==> src/rtl/stopwatch_bcd_if.sv <==
// Stopwatch bundle: 1 ms strobe and raw buttons in, BCD display value and status out.
// Latency: none, plain wires.
// Backpressure: none; the display value is continuously valid.
interface stopwatch_bcd_if;
  logic        ce1ms;
  logic        btn_ss;
  logic        btn_clr;
  logic        btn_lap;
  logic [15:0] dat;
  logic        run;
  logic        ovf;

  modport master (output ce1ms, btn_ss, btn_clr, btn_lap, input dat, run, ovf);
  modport slave  (input ce1ms, btn_ss, btn_clr, btn_lap, output dat, run, ovf);
endinterface

==> src/rtl/stopwatch_bcd.sv <==
// Four-digit BCD stopwatch (SS.hh) with synchronised, debounced start/stop, clear and optional lap buttons.
// Latency: count visible on dat one clk after the qualifying ce1ms; button accepted on the DEB_MS-th stable ce1ms.
// Backpressure: none; dat/run/ovf are always valid. Optional lap hold enabled by defining STOPWATCH_LAP_EN.
module stopwatch_bcd #(
  parameter int DEB_MS  = 20,
  parameter int TICK_MS = 10
) (
  input  logic           clk,
  input  logic           rst,
  stopwatch_bcd_if.slave sw
);

`ifdef STOPWATCH_LAP_EN
  localparam int NB = 3;
`else
  localparam int NB = 2;
`endif
  localparam logic [7:0] DEB_LAST  = 8'(DEB_MS - 1);
  localparam logic [7:0] TICK_LAST = 8'(TICK_MS - 1);

  typedef enum logic [1:0] {IDLE = 2'd0, RUN = 2'd1, STOP = 2'd2} state_t;

  // Bit 0 start/stop, bit 1 clear, bit 2 lap (when present).
  logic [NB-1:0] btn_raw;
  logic [NB-1:0] sync1;
  logic [NB-1:0] sync2;
  logic [NB-1:0] deb;
  logic [NB-1:0] deb_q;
  logic [NB-1:0] pulse;
  logic [7:0]    deb_cnt [NB];

  logic          p_ss;
  logic          p_clr;

  state_t        state;
  state_t        state_nxt;
  logic          clr_cnt;
  logic          cnt_en;

  logic [7:0]    presc;
  logic [15:0]   count;
  logic [16:0]   count_inc;
  logic          ovf_r;

`ifdef STOPWATCH_LAP_EN
  assign btn_raw = {sw.btn_lap, sw.btn_clr, sw.btn_ss};
`else
  assign btn_raw = {sw.btn_clr, sw.btn_ss};
  logic unused_lap;
  assign unused_lap = sw.btn_lap;
`endif

  // Ripple-carry BCD increment; bit 16 is the carry out of the top digit.
  function automatic logic [16:0] bcd_inc(input logic [15:0] v);
    logic [15:0] r;
    logic        c;
    r = v;
    c = 1'b1;
    for (int d = 0; d < 4; d++) begin
      if (c) begin
        if (r[d*4 +: 4] == 4'd9) begin
          r[d*4 +: 4] = 4'd0;
        end else begin
          r[d*4 +: 4] = r[d*4 +: 4] + 4'd1;
          c = 1'b0;
        end
      end
    end
    return {c, r};
  endfunction

  // Two-flop synchroniser for every raw button.
  always_ff @(posedge clk or posedge rst) begin
    if (rst) begin
      sync1 <= '0;
      sync2 <= '0;
    end else begin
      sync1 <= btn_raw;
      sync2 <= sync1;
    end
  end

  // Debounce: the level flips after DEB_MS consecutive differing ce1ms samples; a matching sample restarts the run.
  always_ff @(posedge clk or posedge rst) begin
    if (rst) begin
      deb   <= '0;
      deb_q <= '0;
      for (int i = 0; i < NB; i++) deb_cnt[i] <= '0;
    end else begin
      deb_q <= deb;
      if (sw.ce1ms) begin
        for (int i = 0; i < NB; i++) begin
          if (sync2[i] == deb[i]) begin
            deb_cnt[i] <= '0;
          end else if (deb_cnt[i] == DEB_LAST) begin
            deb[i]     <= sync2[i];
            deb_cnt[i] <= '0;
          end else begin
            deb_cnt[i] <= deb_cnt[i] + 8'd1;
          end
        end
      end
    end
  end

  // Press pulse: one cycle after the debounced level rises; releases give nothing.
  assign pulse = deb & ~deb_q;
  assign p_ss  = pulse[0];
  assign p_clr = pulse[1];

  // State register.
  always_ff @(posedge clk or posedge rst) begin
    if (rst) state <= IDLE;
    else     state <= state_nxt;
  end

  // Next state plus count controls; clear beats start/stop in STOP, both together in IDLE restart from zero.
  always_comb begin
    state_nxt = state;
    clr_cnt   = 1'b0;
    cnt_en    = 1'b0;
    case (state)
      IDLE: begin
        clr_cnt = p_clr;
        if (p_ss) state_nxt = RUN;
      end
      RUN: begin
        cnt_en = 1'b1;
        if (p_ss) state_nxt = STOP;
      end
      STOP: begin
        if (p_clr) begin
          state_nxt = IDLE;
          clr_cnt   = 1'b1;
        end else if (p_ss) begin
          state_nxt = RUN;
        end
      end
      default: state_nxt = IDLE;
    endcase
  end

  assign count_inc = bcd_inc(count);

  // Prescaler and BCD count; a ce1ms in RUN counts even when start/stop fires in the same cycle.
  always_ff @(posedge clk or posedge rst) begin
    if (rst) begin
      presc <= '0;
      count <= '0;
      ovf_r <= 1'b0;
    end else if (clr_cnt) begin
      presc <= '0;
      count <= '0;
      ovf_r <= 1'b0;
    end else if (cnt_en && sw.ce1ms) begin
      if (presc == TICK_LAST) begin
        presc <= '0;
        count <= count_inc[15:0];
        if (count_inc[16]) ovf_r <= 1'b1;
      end else begin
        presc <= presc + 8'd1;
      end
    end
  end

`ifdef STOPWATCH_LAP_EN
  logic        hold;
  logic [15:0] hold_dat;

  // Lap hold: toggled by a lap press in RUN, snapshots the count on set, released on any clear.
  always_ff @(posedge clk or posedge rst) begin
    if (rst) begin
      hold     <= 1'b0;
      hold_dat <= '0;
    end else if (clr_cnt) begin
      hold <= 1'b0;
    end else if (state == RUN && pulse[2]) begin
      hold <= ~hold;
      if (!hold) hold_dat <= count;
    end
  end

  assign sw.dat = hold ? hold_dat : count;
`else
  assign sw.dat = count;
`endif

  assign sw.run = (state == RUN);
  assign sw.ovf = ovf_r;

endmodule

==> src/flat_wrapper.sv <==
// flat-port wrapper written by rule: the top's interface ports become plain ports
module stopwatch_bcd_flat 
#(
  parameter int DEB_MS  = 20,
  parameter int TICK_MS = 10
)
  (clk, rst, sw_ce1ms, sw_btn_ss, sw_btn_clr, sw_btn_lap, sw_dat, sw_run, sw_ovf);
  stopwatch_bcd_if sw_i ();
  input  logic clk;
  input  logic rst;
  input wire logic [$bits(sw_i.ce1ms)-1:0] sw_ce1ms;
  input wire logic [$bits(sw_i.btn_ss)-1:0] sw_btn_ss;
  input wire logic [$bits(sw_i.btn_clr)-1:0] sw_btn_clr;
  input wire logic [$bits(sw_i.btn_lap)-1:0] sw_btn_lap;
  output wire logic [$bits(sw_i.dat)-1:0] sw_dat;
  output wire logic [$bits(sw_i.run)-1:0] sw_run;
  output wire logic [$bits(sw_i.ovf)-1:0] sw_ovf;
  assign sw_i.ce1ms = sw_ce1ms;
  assign sw_i.btn_ss = sw_btn_ss;
  assign sw_i.btn_clr = sw_btn_clr;
  assign sw_i.btn_lap = sw_btn_lap;
  assign sw_dat = sw_i.dat;
  assign sw_run = sw_i.run;
  assign sw_ovf = sw_i.ovf;
  stopwatch_bcd #(.DEB_MS(DEB_MS), .TICK_MS(TICK_MS)) u_core (.clk(clk), .rst(rst), .sw(sw_i));
endmodule
==> config.mk <==
export PLATFORM = asap7
export DESIGN_NAME = stopwatch_bcd_flat
export DESIGN_NICKNAME = d
export VERILOG_FILES = /design/src/rtl/stopwatch_bcd_if.sv /design/src/rtl/stopwatch_bcd.sv /design/src/flat_wrapper.sv
export SDC_FILE = /design/constraint.sdc
export NUM_CORES = 1
export LEC_CHECK = 0
export BUFFER_PORTS_ARGS = -buffer_cell BUFx2_ASAP7_75t_R
export CAP_MARGIN = 10
export CORE_MARGIN = 2
export CORE_UTILIZATION = 60
export CORNER = BC
export CTS_CLUSTER_DIAMETER = 30
export DETAILED_ROUTE_END_ITERATION = 6
export PLACE_DENSITY = 0.81
export SYNTH_ARGS = -nofsm -noshare
export SYNTH_HDL_FRONTEND = slang
export SYNTH_SLANG_ARGS = --single-unit
==> constraint.sdc <==
# times in ps, capacitances in fF
create_clock -name clk -period 343 [get_ports clk]
set_input_delay 51.45 -clock clk [delete_from_list [all_inputs] [get_ports clk]]
set_output_delay 51.45 -clock clk [all_outputs]
set_load 5 [all_outputs]
==> impl_metrics.json, run 1 <==
{
  "drt_iter0_drc": 92,
  "post_dp_cell_area_um2": 46.17,
  "synthTopCellsByArea": "DFFASRHQNx1 (47%), AND3x1 (5.1%), AND4x1 (4.2%)",
  "first_pass_iters": 2,
  "grt_max_degree": 52,
  "fin_area_um2": 47.17,
  "grtUsageTotal": 0.05537,
  "synth.largest_area_cell": "DFFASRHQNx1",
  "hold_viol": 0,
  "multi_input_area_um2": 19.30,
  "fin_util": 0.7094,
  "seq_area_frac_synth": 0.4704,
  "grt_overflow": 0,
  "fin_nets": 367,
  "ios": 24,
  "grtUsagem4": 0.01719,
  "clk_latency_ps": 44,
  "yosys-top-cells-count": "DFFASRHQNx1 (51), INVx1 (34), AND3x1 (24)",
  "cap_viol_max_count": 0,
  "ant_nets": 0,
  "numCtsBuffers": 5,
  "netlist_area_um2": 41.10,
  "grt_use_m3": 0.1129,
  "clock_path_buffers": 2,
  "ctsHoldBuffers": 0,
  "setup_viol": 0,
  "grt_pass1_vias": 2552,
  "synth_ff_type": "DFFASRHQNx1",
  "syn_to_final_growth_pct": 14.76,
  "yosysUniqueCellTypes": 32,
  "die_h_um": 12.28,
  "postCtsSetupRepairBufs": 0,
  "clock_sinks": 51,
  "viasPerCell": 6.801,
  "gp_congestion": 0.5613,
  "route.detailed.drc": 0,
  "async_flop_share": 1.000,
  "cts_max_level": 2,
  "dpl.hpwl_um": 500,
  "tns_ps": 0,
  "wl_um": 686,
  "critPathArrivalTime_ps": 256,
  "portBuffers": 22,
  "fin_skew_ps": 5.589,
  "antenna_cells": 0,
  "instances_no_fill": 422,
  "ir_drop_mv": 3.261,
  "regArea_um2": 19.33,
  "clkTransAtPathRegs_ps": 36,
  "leakage_uw": 0.02241,
  "startpoint_type": "flip-flop",
  "fmax_ghz": 4.422,
  "start_util": 0.6182,
  "slew_viol_final": 0,
  "rows": 30,
  "min_period_ps": 226.1,
  "postSynthCellCount": 283,
  "status": "finished, final reports clean",
  "worstMarginPinSlew_ps": 113.8,
  "timing.final.crit_share": 0.6593,
  "vias": 2870,
  "setup.worst_path.class": "reg -> reg",
  "root_buffer": "BUFx2",
  "busiest_layer": "M2",
  "relSlewSlack": 0.6444,
  "use_m2": 0.1248,
  "placed_cells": 412,
  "drive_above_1_share": 0.2403,
  "fp.dieW_um": 12.28,
  "worstPathRequired_ps": 373,
  "synth_most_common_cell": "DFFASRHQNx1",
  "grt_pass1_wl_mm": 1.138,
  "rsz0062_at_grt": "no",
  "synth_top_area_share": 0.4704,
  "nFillCells": 353,
  "hold_class": "in -> reg",
  "power_uw": 497.3,
  "syn_avg_cell_area_um2": 0.1452,
  "critPathMaxFanout": 23,
  "fp.dieArea_um2": 150.7,
  "core_um2": 66.48,
  "wire_per_inst_um": 1.626,
  "cts_tree": "built",
  "ctsResizeCount": 0,
  "yosysWarnings": 1,
  "ys_ff_latch": 51,
  "power_density_nw_per_um2": 10540,
  "critPathCaptureType": "flip-flop"
}
## state kept, by name (all words and copies together) (netlist names)
| name | flops |
|---|---|
| u_core.deb | 2 |
| u_core.deb_q | 2 |
| u_core.deb_cnt | 16 |
| u_core.presc | 8 |
| u_core.sw.ovf | 1 |
| u_core.state | 2 |
| u_core.sync1 | 2 |
| u_core.sync2 | 2 |
| u_core.sw.dat | 16 |
## worst paths after layout
path,cells past startpoint,from,slack (ps),end
setup reg to reg,5,u_core.state[0],117,u_core.presc[6]
hold reg to reg,1,u_core.sync1[1],32,u_core.sync2[1]
max in group asynchronous,3,rst,278,u_core.presc[3]
hold / removal,2,sw_btn_ss,15,u_core.sync1[0]
setup / recovery,5,u_core.state[0],117,u_core.presc[6]
min in group asynchronous,3,rst,33,u_core.sw.dat[12]
## routing by layer
layer | share of wire | wire [um] | up-vias
M7 | 0 | 0 | -
M6 | 0 | 0 | 0
M5 | 0.025 | 17 | 0
M4 | 0.092 | 63 | 16
M3 | 0.50 | 342 | 167
M2 | 0.38 | 263 | 1588
M1 | - | - | 1099
## critical path, stage by stage, from the launching register on
cell	delay (ps)
DFFASRHQNx1	57
INVx1	14
OR3x1	61
AO21x1	37
XOR2x2	27
AND2x2	14
## logic make-up after synthesis
kind of cell,share of synthesized area
other,0.001064
AOI/OAI and AO/OA,0.1309
buffers and inverters,0.05889
and+or+nand+nor,0.2958
DFF,0.4704
xor gates and xnor gates,0.04292
## metrics by stage
stage               worst slack [ps]  hold slack, ps
finish                         116.9           14.76
global route                   110.4           11.23
CTS                            117.2           1.935
detailed placement             116.5           32.04
global placement               116.5           31.61
floorplan                      139.4           30.83
## layout make-up
class                      count  share of cell area
inverter                      39             0.03957
multi-input combinational    188              0.4093
tap                           60             0.03709
tie                           51             0.04730
clock inverter                 3             0.01020
timing repair buffer          25             0.03895
clock buffer                   5            0.007728
sequential                    51              0.4099
## power breakdown
part           internal (uW)  leakage [uW]  switching (uW)
clock                   27.3      0.000426            78.7
combinational           72.3        0.0166            85.5
sequential               192       0.00539            41.6
## cells in the final DEF (no fill, tap or decap), types with 6 or more instances in the layout
master / synthesis / layout
DFFASRHQNx1: 51 / 51
TIEHIx1: 1 / 51
INVx1: 34 / 34
BUFx2: 2 / 29
AND3x1: 24 / 24
NAND2x1: 19 / 19
OR3x1: 19 / 19
AO21x1: 19 / 19
AND4x1: 17 / 17
AND2x2: 14 / 14
NOR2x1: 9 / 9
OR4x1: 8 / 8
OAI21x1: 7 / 7
OA21x2: 6 / 6
XOR2x2: 6 / 6
AND5x1: 6 / 6
No activity file was read; power rests on OpenSTA's default activity.
==> run 2: changes to the inputs <==
Settings changed: CORE_UTILIZATION 60 to 54, PLACE_DENSITY 0.81 to 0.77.
Clock period 343 ps to 190 ps, I/O delays scaled along.
==> impl_metrics.json, run 2 (synthesis results as in run 1) <==
{
  "multi_input_area_um2": 19.68,
  "relSlewSlack": 0.5984,
  "rsz0062_at_grt": "yes",
  "gp_congestion": 0.5783,
  "grt_overflow": 0,
  "numCtsBuffers": 5,
  "clock_sinks": 51,
  "clock_path_buffers": 2,
  "min_to": "u_core.sync1[0]",
  "tns_ps": 0,
  "hold_viol": 0,
  "syn_to_final_growth_pct": 25.79,
  "viasPerCell": 6.484,
  "timing.final.crit_share": 0.9968,
  "power_uw": 1035,
  "drive_above_1_share": 0.3570,
  "drt_iter0_drc": 33,
  "die_h_um": 12.72,
  "grt_pass1_wl_mm": 1.255,
  "regArea_um2": 19.33,
  "route.detailed.drc": 0,
  "setup_viol": 0,
  "start_util": 0.5683,
  "worstPathRequired_ps": 232,
  "fp.dieArea_um2": 161.9,
  "status": "finished, final reports clean",
  "startpoint_type": "flip-flop",
  "critPathArrivalTime_ps": 232,
  "portBuffers": 22,
  "r2r-end": "u_core.sw.dat[9]",
  "rows": 31,
  "slew_viol_final": 0,
  "wl_um": 758,
  "nFillCells": 385,
  "min_period_ps": 189.4,
  "fin_skew_ps": 5.094,
  "fin_util": 0.7149,
  "cap_viol_max_count": 0,
  "vias": 3054,
  "ant_nets": 0,
  "r2r_start": "u_core.presc[1]",
  "worstMarginPinSlew_ps": 128.5,
  "rrSetupSlack_ps": 0.6,
  "fmax_ghz": 5.280,
  "grt_max_degree": 52,
  "clk_latency_ps": 43,
  "grt_pass1_vias": 2767,
  "fin_nets": 414,
  "antenna_cells": 0,
  "hold_class": "in -> reg",
  "ir_drop_mv": 6.759,
  "layout_common_cells": "DFFASRHQNx1 (51), TIEHIx1 (51), BUFx3 (46)",
  "critPathMaxFanout": 6,
  "grtUsageTotal": 0.05658,
  "cts_max_level": 2,
  "power_density_nw_per_um2": 20030,
  "first_pass_iters": 2,
  "critPathCaptureType": "flip-flop",
  "dpl.hpwl_um": 582,
  "clkTransAtPathRegs_ps": 34,
  "root_buffer": "BUFx2",
  "core_um2": 72.32,
  "wire_per_inst_um": 1.609,
  "cts_tree": "built",
  "fp.dieW_um": 12.72,
  "ios": 24,
  "setup.worst_path.class": "reg -> reg",
  "whs_path_depth": 3,
  "r2r_cells": 5,
  "leakage_uw": 0.02832,
  "worstHoldStart": "sw_btn_ss"
}
run 2: changes by cell type in the layout (fill, tap and decap cells not counted), moves of 3 or more:
cell,before,now
AND4x2,0,3
AND4x1,17,14
INVx1,34,30
BUFx3,1,46
INVx2,4,8
run 2: layout make-up:
type / instances / share of cell area
multi-input cells: 188 / 0.3807
inverters: 39 / 0.03723
well taps: 62 / 0.03497
clock buffers: 7 / 0.01382
clock inverters: 1 / 0.001692
tie cells: 51 / 0.04315
flip-flops and latches: 51 / 0.3739
repair buffers: 72 / 0.1145
run 2: what timing repair did:
item / in CTS / in global routing
hold buffers: 4 / 0
setup buffers: 0 / 1
resized for setup: 1 / 5
pin swaps: 0 / 3
endpoints found under the hold margin: 2 / 0
setup endpoints to repair: 2 / 8
run 2: critical path, stage by stage (launching register included):
cell and delay [ps]:
DFFASRHQNx1 56, INVx1 16, OR4x1 26, OR4x2 40
OA211x2 26, OR3x2 24
run 2: report_power, final:
group	total (uW)	internal, uW	switching, uW	leakage, uW
logic	416	216	201	0.0223
clock network	219	87.3	131	0.000587
registers	400	346	54.3	0.00539
total	1040	649	386	0.0283
run 2: layer usage:
layer,track usage,wire [um]
M3,0.1221,397
M2,0.1225,288
M4,0.01772,62
M5,0.01069,10
M7,0,0
M6,0,0
run 2: worst max path at each step:
stage	from	to	cells after the start	slack, ps
after floorplan	u_core.sw.dat[0]	u_core.sw.dat[7]	5	-7
after global placement	sw_ce1ms	u_core.sw.dat[9]	6	4
after detailed placement	u_core.state[0]	u_core.sw.dat[13]	5	3
after CTS	u_core.sw.dat[3]	u_core.sw.dat[7]	5	1
after global routing	u_core.presc[0]	u_core.sw.dat[13]	5	-3
final	u_core.presc[1]	u_core.sw.dat[9]	5	0.6
run 2: through the flow:
| stage | setup WS (ps) | hold WS [ps] | cells | area, um^2 |
|---|---|---|---|---|
| global placement | 3.836 | 29.63 | 458 | 50.34 |
| finish | 0.5990 | 5.333 | 471 | 51.70 |
| global route | -2.643 | 1.602 | 471 | 51.70 |
| CTS | 1.299 | 4.622 | 470 | 51.45 |
| detailed placement | 3.343 | 29.66 | 458 | 50.34 |
| floorplan | -7.284 | 18.53 | 333 | 43.55 |
==> run 3: changes to the inputs <==
Settings changed: SETUP_SLACK_MARGIN set to 15.0.
==> impl_metrics.json, run 3 (synthesis results as in run 1) <==
{
  "status": "finished, final reports clean",
  "ant_nets": 0,
  "drt_iter0_drc": 55,
  "power_density_nw_per_um2": 19170,
  "clock_sinks": 51,
  "antenna_cells": 0,
  "drive_above_1_share": 0.3923,
  "worstMarginPinSlew_ps": 107.7,
  "grt_overflow": 0,
  "wl_um": 767,
  "min_period_ps": 188.2,
  "core_um2": 72.32,
  "fp.dieArea_um2": 161.9,
  "crit_buf_inv": 0,
  "critPathCaptureType": "flip-flop",
  "instances_no_fill": 480,
  "dpl.hpwl_um": 580.7,
  "grtUsageTotal": 0.05789,
  "setup.worst_path.class": "reg -> reg",
  "slowest_stage": "DFFASRHQNx1",
  "fmax_ghz": 5.313,
  "start_util": 0.5683,
  "wl_m2_um": 282,
  "fp.dieW_um": 12.72,
  "portBuffers": 22,
  "gp_congestion": 0.5518,
  "tns_ps": 0,
  "startpoint_type": "flip-flop",
  "slew_viol_final": 0,
  "wl_m4_um": 63,
  "wire_per_inst_um": 1.598,
  "routed-wl-m3_um": 413,
  "timing.final.crit_share": 0.9905,
  "multi_input_area_um2": 19.93,
  "root_buffer": "BUFx2",
  "hold_viol": 0,
  "vias": 3096,
  "cp_cell_sequence": "OR3x2 -> OR4x1 -> AO21x2 -> XOR2x2 -> AND2x2",
  "worstPathRequired_ps": 219,
  "layout_commonest_cell": "BUFx3",
  "hold_class": "in -> reg",
  "route.detailed.drc": 0,
  "layout_common_cells": "BUFx3 (55), DFFASRHQNx1 (51), TIEHIx1 (51)",
  "setup_viol": 0,
  "ir_drop_mv": 5.267,
  "cts_max_level": 2,
  "numCtsBuffers": 5,
  "grt_pass1_vias": 2926,
  "clk_latency_ps": 42,
  "grt_max_degree": 52,
  "fin_skew_ps": 5.475,
  "cap_viol_max_count": 0,
  "clock_path_buffers": 2,
  "slowest_delay_ps": 57,
  "relSlewSlack": 0.6635,
  "viasPerCell": 6.450,
  "placed_cells": 452,
  "regArea_um2": 19.33,
  "critPathArrivalTime_ps": 217,
  "cp_top_family": "simple AND/OR/NAND/NOR gates",
  "nFillCells": 387,
  "grt_pass1_wl_mm": 1.302,
  "leakage_uw": 0.03004,
  "syn_to_final_growth_pct": 28.34,
  "ios": 24,
  "rows": 31,
  "cts_tree": "built",
  "clkTransAtPathRegs_ps": 31,
  "critPathMaxFanout": 4,
  "rsz0062_at_grt": "yes",
  "die_h_um": 12.72,
  "first_pass_iters": 3,
  "fin_nets": 424
}
==> run 3: cell types whose count changed in the layout (fill, tap and decap cells not counted), sizes merged <==
cell  delta
BUF      +9
==> run 3: timing repair <==
action,in CTS,in global routing
pin swaps,15,11
hold buffers,4,0
gates cloned,0,0
resized for setup,9,8
hold endpoints to repair,2,0
setup buffers,8,9
endpoints found under the setup margin,19,32
==> run 3: area by class of cell <==
class	instances	area share
inverter	39	0.03731
multi-input combinational	188	0.3778
clock buffer	6	0.008292
sequential	51	0.3665
tie	51	0.04229
timing repair buffer	82	0.1321
tap	62	0.03427
clock inverter	1	0.001382
==> run 3: per-stage QoR <==
stage | hold slack, ps | worst slack, ps | power (uW) | util | area [um^2]
after floorplan | 18.53 | -7.250 | 673.9 | - | 43.59
after global placement | 29.63 | 6.067 | 793.6 | 0.6895 | 49.86
after detailed placement | 29.65 | 4.987 | 799.7 | 0.6895 | 49.86
after CTS | 5.467 | 1.492 | 998.3 | 0.7167 | 51.83
after global routing | 3.499 | -2.282 | 1049 | 0.7294 | 52.75
final | 6.807 | 1.799 | 1011 | 0.7294 | 52.75
==> run 3: worst paths after layout <==
path                            startpoint                 to  slack (ps)  depth (start not counted)
max                        u_core.presc[0]    u_core.presc[6]           2                          5
min                              sw_btn_ss    u_core.sync1[0]           7                          3
max reg2reg                u_core.presc[0]    u_core.presc[6]           2                          5
min reg2reg                u_core.sync1[1]    u_core.sync2[1]          32                          1
max in group asynchronous              rst  u_core.deb_cnt[5]         148                          3
min in group asynchronous              rst  u_core.sw.dat[13]          16                          3
==> run 3: report_power, final <==
group	switching, uW	total [uW]	leakage (uW)	internal [uW]
Sequential	55.0	401	0.00539	346
Clock	123	169	0.000310	45.8
Combinational	208	442	0.0243	234
==> run 3: worst register-to-register path: cells and delay by family, from the launching register on <==
family | cells | stage delay [ps]
xor+xnor | 1 | 25
compound gates | 1 | 22
simple gates | 3 | 73
flops | 1 | 57
==> run 3: routing by layer <==
metal  global-route usage  part of all wire  vias up
M3                 0.1300              0.54      145
M1                      -                 -     1212
M5               0.008704            0.0091        0
M4                0.01626             0.082       15
M7                      0                 0        -
M2                 0.1230              0.37     1724
M6                      0                 0        0
